<file path="src/rtl/tt_sweep_capture_if.sv">
// rtl/tt_sweep_capture_if.sv - sweep/capture handshake and result bundle (optional TT_MISMATCH_LOG_EN signals)
interface tt_sweep_capture_if;
   logic        start;
   logic        y_in;
   logic [4:0]  x_out;
   logic        busy;
   logic        done;
   logic [31:0] table_out;
   logic [5:0]  ones_count;
   logic        match;
`ifdef TT_MISMATCH_LOG_EN
   logic        mismatch_valid;
   logic [4:0]  mismatch_idx;
`endif

   modport master (
      input  start, y_in,
      output x_out, busy, done, table_out, ones_count, match
`ifdef TT_MISMATCH_LOG_EN
      , output mismatch_valid, mismatch_idx
`endif
   );

   modport slave (
      output start, y_in,
      input  x_out, busy, done, table_out, ones_count, match
`ifdef TT_MISMATCH_LOG_EN
      , input mismatch_valid, mismatch_idx
`endif
   );
endinterface

</file>
<file path="src/rtl/tt_sweep_capture.sv">
// rtl/tt_sweep_capture.sv - exhaustive 32-vector sweep and truth-table capture (optional TT_MISMATCH_LOG_EN)
module tt_sweep_capture #(
   parameter int          SETTLE_CYCLES = 2,
   parameter logic [31:0] EXPECTED      = 32'h0000_0000
) (
   input  logic               clk,
   input  logic               rst,
   tt_sweep_capture_if.master sw
);
   typedef enum logic [1:0] {IDLE, SETTLE, SAMPLE, DONE} state_t;

   localparam logic [3:0] SETTLE_LAST = 4'((SETTLE_CYCLES > 0) ? SETTLE_CYCLES - 1 : 0);
   localparam state_t     VEC_STATE   = (SETTLE_CYCLES > 0) ? SETTLE : SAMPLE;

   state_t      r_state, w_state;
   logic [3:0]  r_cnt, w_cnt;
   logic [4:0]  r_x, w_x;
   logic        r_busy, w_busy;
   logic        r_done, w_done;
   logic [31:0] r_table, w_table;
   logic [5:0]  r_ones, w_ones;
   logic        r_match, w_match;
`ifdef TT_MISMATCH_LOG_EN
   logic        r_mm_valid, w_mm_valid;
   logic [4:0]  r_mm_idx, w_mm_idx;
`endif

   always_comb begin
      w_state = r_state;
      w_cnt   = r_cnt;
      w_x     = r_x;
      w_busy  = r_busy;
      w_done  = r_done;
      w_table = r_table;
      w_ones  = r_ones;
      w_match = r_match;
`ifdef TT_MISMATCH_LOG_EN
      w_mm_valid = r_mm_valid;
      w_mm_idx   = r_mm_idx;
`endif
      case (r_state)
         IDLE, DONE: begin
            if (sw.start) begin
               w_state = VEC_STATE;
               w_cnt   = 4'd0;
               w_x     = 5'd0;
               w_busy  = 1'b1;
               w_done  = 1'b0;
               w_table = 32'd0;
               w_ones  = 6'd0;
               w_match = 1'b0;
`ifdef TT_MISMATCH_LOG_EN
               w_mm_valid = 1'b0;
               w_mm_idx   = 5'd0;
`endif
            end
         end
         SETTLE: begin
            if (r_cnt == SETTLE_LAST) begin
               w_cnt   = 4'd0;
               w_state = SAMPLE;
            end else begin
               w_cnt = r_cnt + 4'd1;
            end
         end
         SAMPLE: begin
            w_table[r_x] = sw.y_in;
            w_ones       = r_ones + {5'd0, sw.y_in};
`ifdef TT_MISMATCH_LOG_EN
            if ((sw.y_in != EXPECTED[r_x]) && !r_mm_valid) begin
               w_mm_valid = 1'b1;
               w_mm_idx   = r_x;
            end
`endif
            // match compares the table including the bit written on this cycle
            if (r_x == 5'd31) begin
               w_state = DONE;
               w_busy  = 1'b0;
               w_done  = 1'b1;
               w_match = (w_table == EXPECTED);
            end else begin
               w_x     = r_x + 5'd1;
               w_cnt   = 4'd0;
               w_state = VEC_STATE;
            end
         end
         default: w_state = IDLE;
      endcase
   end

   always_ff @(posedge clk) begin
      if (rst) begin
         r_state <= IDLE;
         r_cnt   <= 4'd0;
         r_x     <= 5'd0;
         r_busy  <= 1'b0;
         r_done  <= 1'b0;
         r_table <= 32'd0;
         r_ones  <= 6'd0;
         r_match <= 1'b0;
`ifdef TT_MISMATCH_LOG_EN
         r_mm_valid <= 1'b0;
         r_mm_idx   <= 5'd0;
`endif
      end else begin
         r_state <= w_state;
         r_cnt   <= w_cnt;
         r_x     <= w_x;
         r_busy  <= w_busy;
         r_done  <= w_done;
         r_table <= w_table;
         r_ones  <= w_ones;
         r_match <= w_match;
`ifdef TT_MISMATCH_LOG_EN
         r_mm_valid <= w_mm_valid;
         r_mm_idx   <= w_mm_idx;
`endif
      end
   end

   assign sw.x_out      = r_x;
   assign sw.busy       = r_busy;
   assign sw.done       = r_done;
   assign sw.table_out  = r_table;
   assign sw.ones_count = r_ones;
   assign sw.match      = r_match;
`ifdef TT_MISMATCH_LOG_EN
   assign sw.mismatch_valid = r_mm_valid;
   assign sw.mismatch_idx   = r_mm_idx;
`endif
endmodule

</file>
<file path="src/flat_wrapper.sv">
// flat-port wrapper written by rule: the top's interface ports become plain ports
module tt_sweep_capture_flat 
#(
   parameter int          SETTLE_CYCLES = 2,
   parameter logic [31:0] EXPECTED      = 32'h0000_0000
)
  (clk, rst, sw_start, sw_y_in, sw_x_out, sw_busy, sw_done, sw_table_out, sw_ones_count, sw_match);
  tt_sweep_capture_if sw_i ();
  input  logic clk;
  input  logic rst;
  input wire logic [$bits(sw_i.start)-1:0] sw_start;
  input wire logic [$bits(sw_i.y_in)-1:0] sw_y_in;
  output wire logic [$bits(sw_i.x_out)-1:0] sw_x_out;
  output wire logic [$bits(sw_i.busy)-1:0] sw_busy;
  output wire logic [$bits(sw_i.done)-1:0] sw_done;
  output wire logic [$bits(sw_i.table_out)-1:0] sw_table_out;
  output wire logic [$bits(sw_i.ones_count)-1:0] sw_ones_count;
  output wire logic [$bits(sw_i.match)-1:0] sw_match;
  assign sw_i.start = sw_start;
  assign sw_i.y_in = sw_y_in;
  assign sw_x_out = sw_i.x_out;
  assign sw_busy = sw_i.busy;
  assign sw_done = sw_i.done;
  assign sw_table_out = sw_i.table_out;
  assign sw_ones_count = sw_i.ones_count;
  assign sw_match = sw_i.match;
  tt_sweep_capture #(.SETTLE_CYCLES(SETTLE_CYCLES), .EXPECTED(EXPECTED)) u_core (.clk(clk), .rst(rst), .sw(sw_i));
endmodule
</file>
<file path="config.mk">
export PLATFORM = asap7
export DESIGN_NAME = tt_sweep_capture_flat
export DESIGN_NICKNAME = d
export VERILOG_FILES = /design/src/rtl/tt_sweep_capture_if.sv /design/src/rtl/tt_sweep_capture.sv /design/src/flat_wrapper.sv
export SDC_FILE = /design/constraint.sdc
export NUM_CORES = 1
export LEC_CHECK = 0
export BUFFER_PORTS_ARGS = -buffer_cell BUFx2_ASAP7_75t_R
export CAP_MARGIN = 30
export CORE_MARGIN = 1
export CORE_UTILIZATION = 64
export CORNER = BC
export CTS_CLUSTER_DIAMETER = 40
export CTS_CLUSTER_SIZE = 10
export DETAILED_ROUTE_END_ITERATION = 7
export HOLD_SLACK_MARGIN = 3.0
export PLACE_DENSITY_LB_ADDON = 0.08
export REMOVE_ABC_BUFFERS = 1
export SLEW_MARGIN = 20
export SYNTH_ARGS = -nofsm -noshare
export SYNTH_HDL_FRONTEND = slang
export SYNTH_SLANG_ARGS = --single-unit
</file>
<file path="constraint.sdc">
# times in ps, capacitances in fF
create_clock -name clk -period 450 [get_ports clk]
set_input_delay 0 -clock clk [delete_from_list [all_inputs] [get_ports clk]]
set_output_delay 0 -clock clk [all_outputs]
set_load 1 [all_outputs]
</file>
==> out/qor.yml, run 1 <==
clocking:
  htreeDepth: 2
  cts_tree: "built"
  cts_resized: 0
  cts.sinks: 52
  clk_pin_slew_ps: 37
  cts_buffers: 5
  clock_latency_ps: 44
  cts-root-buf: "BUFx2"
  cts_buffer_depth: 2
timing:
  period_minus_slack_ps: 296.7
  min_period_over_period_pct: 65.93
  report.final.slew_viol_count: 0
  setup_viol: 0
  relSlewSlack_pct: 42.16
  rsz0062_at_grt: "no"
  worstMarginPinSlew_ps: 185.1
  tns_ps: 0
  fmax_mhz: 3371
  finalClockSkew_ps: 4.208
  hold_violations: 0
power_and_ir_drop:
  power_density_nw_per_um2: 6329
  power_frac_comb_pct: 22.0
  ir_worst_vdd_mv: 1.901
  power.share.sequential_pct: 51.8
  power_mw: 0.3539
  leakage_nw: 36.85
  power.share.clock_pct: 26.2
  p_switching_mw: 0.1081
  internal_power_mw: 0.2458
  swShare_pct: 30.53
route:
  first_pass_iters: 4
  routed-wl-m3_um: 582
  wl_per_cell_um: 2.114
  drt_iter0_drc: 147
  drc: 0
  routed_wl_mm: 1.165
  ant_nets: 0
  drt-vias-per-instance: 7.623
  routed-wl-m4_um: 135
  num_vias: 4200
  top_layer: "M5"
  wl_m2_um: 421
grt:
  grt_pass1_wl_mm: 1.833
  grt_use_total_pct: 11.50
  grt_pass1_vias: 3793
  grt_max_degree: 42
  grt-ovfl-total: 0
yosys:
  syn_area_um2: 52.47
  ys_seq_area_share_pct: 28.90
  syn_area_per_cell_um2: 0.1148
  yosys.cell_types.count: 40
  ys_seq_elements: 52
  ys_warn_count: 1
  post-synth-top-area-cell: "DFFHQNx1"
  synth_top_area_share_pct: 28.90
  synth_most_common_cell: "AO21x1"
  synthFlopType: "DFFHQNx1"
  ys_top_cells_by_area: "DFFHQNx1 (29%), AO21x1 (14%), OA21x2 (6.6%)"
  synth_cells: 457
  synthTopCellsByCount: "AO21x1 (84), DFFHQNx1 (52), INVx1 (49), NOR2x1 (35), OA21x2 (34)"
  async_flop_share_pct: 0
finish:
  area_growth_pct: 6.558
  drive_above_1_share_pct: 33.20
  final_nets: 488
  fin_util_pct: 69.59
  num_antenna_cells: 0
  fin_area_um2: 55.91
critical_path:
  worst_path_max_delay_cell: "DFFHQNx1"
  start_kind: "flip-flop"
  critPathRequiredTime_ps: 486
  arrival_ps: 333
  crit_chain: "NOR2x1 -> AND2x2 -> AO21x1 -> OR3x1 -> XOR2x2 -> AND2x2"
  end_kind: "flip-flop"
  cp_max_fo: 20
  crit_type: "flip-flop to flip-flop"
  cp_common_cell: "AND2x2"
  max_stage_delay_ps: 92
job:
  maxCapViolCount: 0
floorplan:
  die_h_um: 11.05
  io_pins: 50
  start_util_pct: 65.31
  die_x_um: 11.05
  die_area_um2: 122.2
  fp-row-count: 33
  core-area_um2: 80.35
place:
  portBuffers: 49
  hpwl_um: 823.9
  postPlaceCellArea_um2: 55.02
  gp_congestion: 0.6138
run_status:
  outcome: "complete, no violations"
min_path:
  hp-class: "primary input to flip-flop"
==> state kept, by name, indices dropped and copies added, names as in the netlist <==
name,count
u_core.sw.busy,1
u_core.r_cnt,4
u_core.sw.match,1
u_core.sw.x_out,5
u_core.sw.done,1
u_core.sw.ones_count,6
u_core.r_state,2
u_core.sw.table_out,32
==> through the flow <==
| stage | setup slack [ps] | std cells | hold slack (ps) |
|---|---|---|---|
| 6_report | 153.3 | 551 | 3.137 |
| 5_1_grt | 148.2 | 551 | 3.265 |
| 4_1_cts | 160.4 | 551 | 3.346 |
| 3_5_place_dp | 161.7 | 541 | 37.20 |
| 3_3_place_gp | 166.3 | 541 | 36.20 |
| 2_1_floorplan | 187.6 | 426 | -5.266 |
==> worst max-delay path: cells and delay by family, from the launching register on <==
| family | cells | cell delay [ps] |
|---|---|---|
| AO/OA/AOI/OAI | 1 | 20 |
| flip-flops | 1 | 92 |
| XOR/XNOR | 1 | 25 |
| AND/OR/NAND/NOR | 4 | 146 |
==> what timing repair did <==
item                      4_1_cts  5_1_grt
setup buffers                   0        0
hold endpoints to repair        8        0
hold buffers                    2        0
==> final cells by class <==
class                      instances  area (um^2)
clock buffer                       7       0.6707
tap                               66        1.925
fill                             477        24.44
multi-input combinational        318        31.77
timing repair buffer              51        3.718
sequential                        52        15.16
inverter                          56        2.595
clock inverter                     1      0.07290
==> cells by family (layout without fill, tap and decap cells) <==
family / count (synthesis) / in the layout / synth area share, %
xor gates and xnor gates: 3 / 3 / 0.9169
AOI/OAI and AO/OA: 172 / 172 / 34.43
and+or+nand+nor: 142 / 142 / 24.95
DFF: 52 / 52 / 28.90
buffers and inverters: 87 / 115 / 10.56
adders and majority gates: 1 / 1 / 0.2501
==> power by group through the flow <==
stage / combinational, mW / sequential, mW / clock, mW
6_report: 0.0779 / 0.183 / 0.0926
5_1_grt: 0.0805 / 0.184 / 0.0965
4_1_cts: 0.0771 / 0.183 / 0.0930
3_5_place_dp: 0.0765 / 0.190 / 0
3_3_place_gp: 0.0757 / 0.190 / 0
2_1_floorplan: 0.0622 / 0.189 / 0
==> placed cells by master, fill, tap and decap left out, types with 2 or more instances in the layout <==
| master | count |
|---|---|
| AO21x1 | 84 |
| XNOR2x2 | 2 |
| AND2x2 | 30 |
| AND4x1 | 9 |
| OAI21x1 | 7 |
| AOI21x1 | 13 |
| AO32x1 | 8 |
| OA22x2 | 2 |
| OR4x1 | 6 |
| DFFHQNx1 | 52 |
| NAND2x1 | 23 |
| NOR3x1 | 2 |
| AO31x2 | 4 |
| AND3x1 | 8 |
| OR3x1 | 18 |
| BUFx2 | 57 |
| AND5x1 | 3 |
| OR2x2 | 5 |
| INVx1 | 49 |
| OA211x2 | 11 |
| INVx2 | 5 |
| OA21x2 | 34 |
| AOI211x1 | 3 |
| NOR2x1 | 35 |
| INVx3 | 2 |
==> worst paths after layout <==
path                       from  cells after the start  slack [ps]                       to
min reg2reg      u_core.sw.done                      1          39           u_core.sw.done
max reg2reg  u_core.sw.x_out[1]                      6         153          u_core.r_cnt[3]
max          u_core.sw.x_out[1]                      6         153          u_core.r_cnt[3]
min                     sw_y_in                      4           3  u_core.sw.ones_count[0]
==> layer usage <==
metal,global-route usage [%],vias up
M7,0,-
M6,0,0
M5,2.355,0
M4,2.497,43
M3,23.81,321
M2,26.97,2209
M1,-,1627
(Power assumes the default switching activity.)
==> run 2, diff against run 1 <==
Settings changed: CORE_UTILIZATION 64 to 59.
Clock period 450 ps to 310 ps, I/O delays scaled along.
==> out/qor.yml, run 2 (synthesized netlist as in run 1, its figures left out) <==
run_status:
  outcome: "complete, no violations"
timing:
  tns_ps: 0
  worstMarginPinSlew_ps: 100.5
  fin_ws_ps: 58.82
  hold_violations: 0
  rsz0062_at_grt: "no"
  whs_ps: 4.149
  period_minus_slack_ps: 251.2
  relSlewSlack_pct: 68.58
  fmax_mhz: 3981
  min_period_over_period_pct: 81.02
  report.final.slew_viol_count: 0
  finalClockSkew_ps: 4.764
  setup_viol: 0
critical_path:
  path_delay_family: "flip-flops"
  crit_type: "flip-flop to flip-flop"
  end_kind: "flip-flop"
  crit_chain: "AND3x1 -> AO32x1 -> AO33x2 -> OA21x2 -> AND5x1 -> AO21x2"
  worst_path_max_delay_cell: "DFFHQNx1"
  arrival_ps: 286
  critPathRequiredTime_ps: 345
  start_kind: "flip-flop"
  max_stage_delay_ps: 84
  cp_max_fo: 15
  critPathBufInv: 0
clocking:
  cts.sinks: 52
  cts_tree: "built"
  cts_buffers: 5
  cts-root-buf: "BUFx2"
  cts_buffer_depth: 2
  clock_latency_ps: 44
  clk_pin_slew_ps: 36
  htreeDepth: 2
  cts_resized: 0
place:
  postPlaceCellArea_um2: 55.87
  gp_congestion: 0.5928
  place_ws_ps: 63.13
  hpwl_um: 857.2
  portBuffers: 49
  dp.cells: 552
grt:
  grt_pass1_vias: 3778
  grt_pass1_wl_mm: 1.876
  grt_max_degree: 30
  grt_use_total_pct: 10.79
  grt-ovfl-total: 0
finish:
  fillers: 504
  seqCellArea_um2: 15.16
  final_common_cell: "AO21x1"
  most-common-layout-cells: "AO21x1 (84), BUFx2 (60), DFFHQNx1 (52)"
  multi_input_area_um2: 31.77
  final_cells: 565
  num_antenna_cells: 0
  fin_util_pct: 66.06
  area_growth_pct: 8.587
  fin_area_um2: 56.98
  final_nets: 500
  drive_above_1_share_pct: 34.81
  largest_register_ffs: 32
power_and_ir_drop:
  power_density_nw_per_um2: 9031
  power.share.clock_pct: 26.0
  ir_worst_vdd_mv: 2.251
  power.share.sequential_pct: 51.5
  internal_power_mw: 0.3567
  p_switching_mw: 0.1578
  power_mw: 0.5146
  power_frac_comb_pct: 22.5
  swShare_pct: 30.67
  leakage_nw: 38.10
route:
  routed-wl-m3_um: 591
  routed_wl_mm: 1.186
  drt-vias-per-instance: 7.428
  drt_iter0_drc: 115
  drc: 0
  wl_m2_um: 447
  routed-wl-m4_um: 119
  first_pass_iters: 4
  num_vias: 4197
  ant_nets: 0
  wl_per_cell_um: 2.099
floorplan:
  fp-row-count: 34
  die_x_um: 11.43
  die_h_um: 11.43
  io_pins: 50
  die_area_um2: 130.6
  start_util_pct: 60.83
  core-area_um2: 86.26
min_path:
  hp-class: "primary input to flip-flop"
job:
  maxCapViolCount: 0
## run 2: changes by cell type in the layout (fill, tap and decap cells not counted), sizes merged
cell | before | now
BUF | 58 | 70
## run 2: final cells by class
| class | count | share of cell area, % |
|---|---|---|
| flip-flops and latches | 52 | 26.61 |
| multi-input cells | 318 | 55.76 |
| clock buffers | 7 | 1.177 |
| inverters | 56 | 4.555 |
| clock inverters | 1 | 0.1279 |
| repair buffers | 63 | 8.291 |
| well taps | 68 | 3.480 |
## run 2: worst register-to-register path: cells and delay by family (launching register included)
kind / cells / stage delay [ps]
and+or+nand+nor: 2 / 77
DFF: 1 / 84
AOI/OAI and AO/OA: 4 / 82
## run 2: power by group through the flow
stage / combinational, mW / clock (mW) / sequential [mW]
6_report: 0.116 / 0.134 / 0.265
2_1_floorplan: 0.0903 / 0 / 0.275
5_1_grt: 0.119 / 0.142 / 0.266
4_1_cts: 0.115 / 0.135 / 0.265
3_3_place_gp: 0.113 / 0 / 0.275
3_5_place_dp: 0.113 / 0 / 0.275
## run 2: worst paths after layout
| check | cells after the start | from | end | slack [ps] |
|---|---|---|---|---|
| setup / recovery | 6 | u_core.sw.x_out[2] | u_core.sw.match | 59 |
| hold / removal | 4 | sw_y_in | u_core.sw.ones_count[0] | 4 |
| setup reg to reg | 6 | u_core.sw.x_out[2] | u_core.sw.match | 59 |
| hold reg to reg | 1 | u_core.sw.done | u_core.sw.done | 39 |
## run 2: what timing repair did
action | in CTS | in global routing
hold buffers | 5 | 0
setup buffers | 0 | 0
hold endpoints to repair | 22 | 0
## run 2: routing by layer
metal  up-vias  GRT usage [%]  part of all wire (%)
M1        1651              -                     -
M2        2222          24.84                    38
M3         283          22.62                    50
M4          41          2.435                    10
M5           0          2.332                   2.4
M6           0              0                     0
M7           -              0                     0
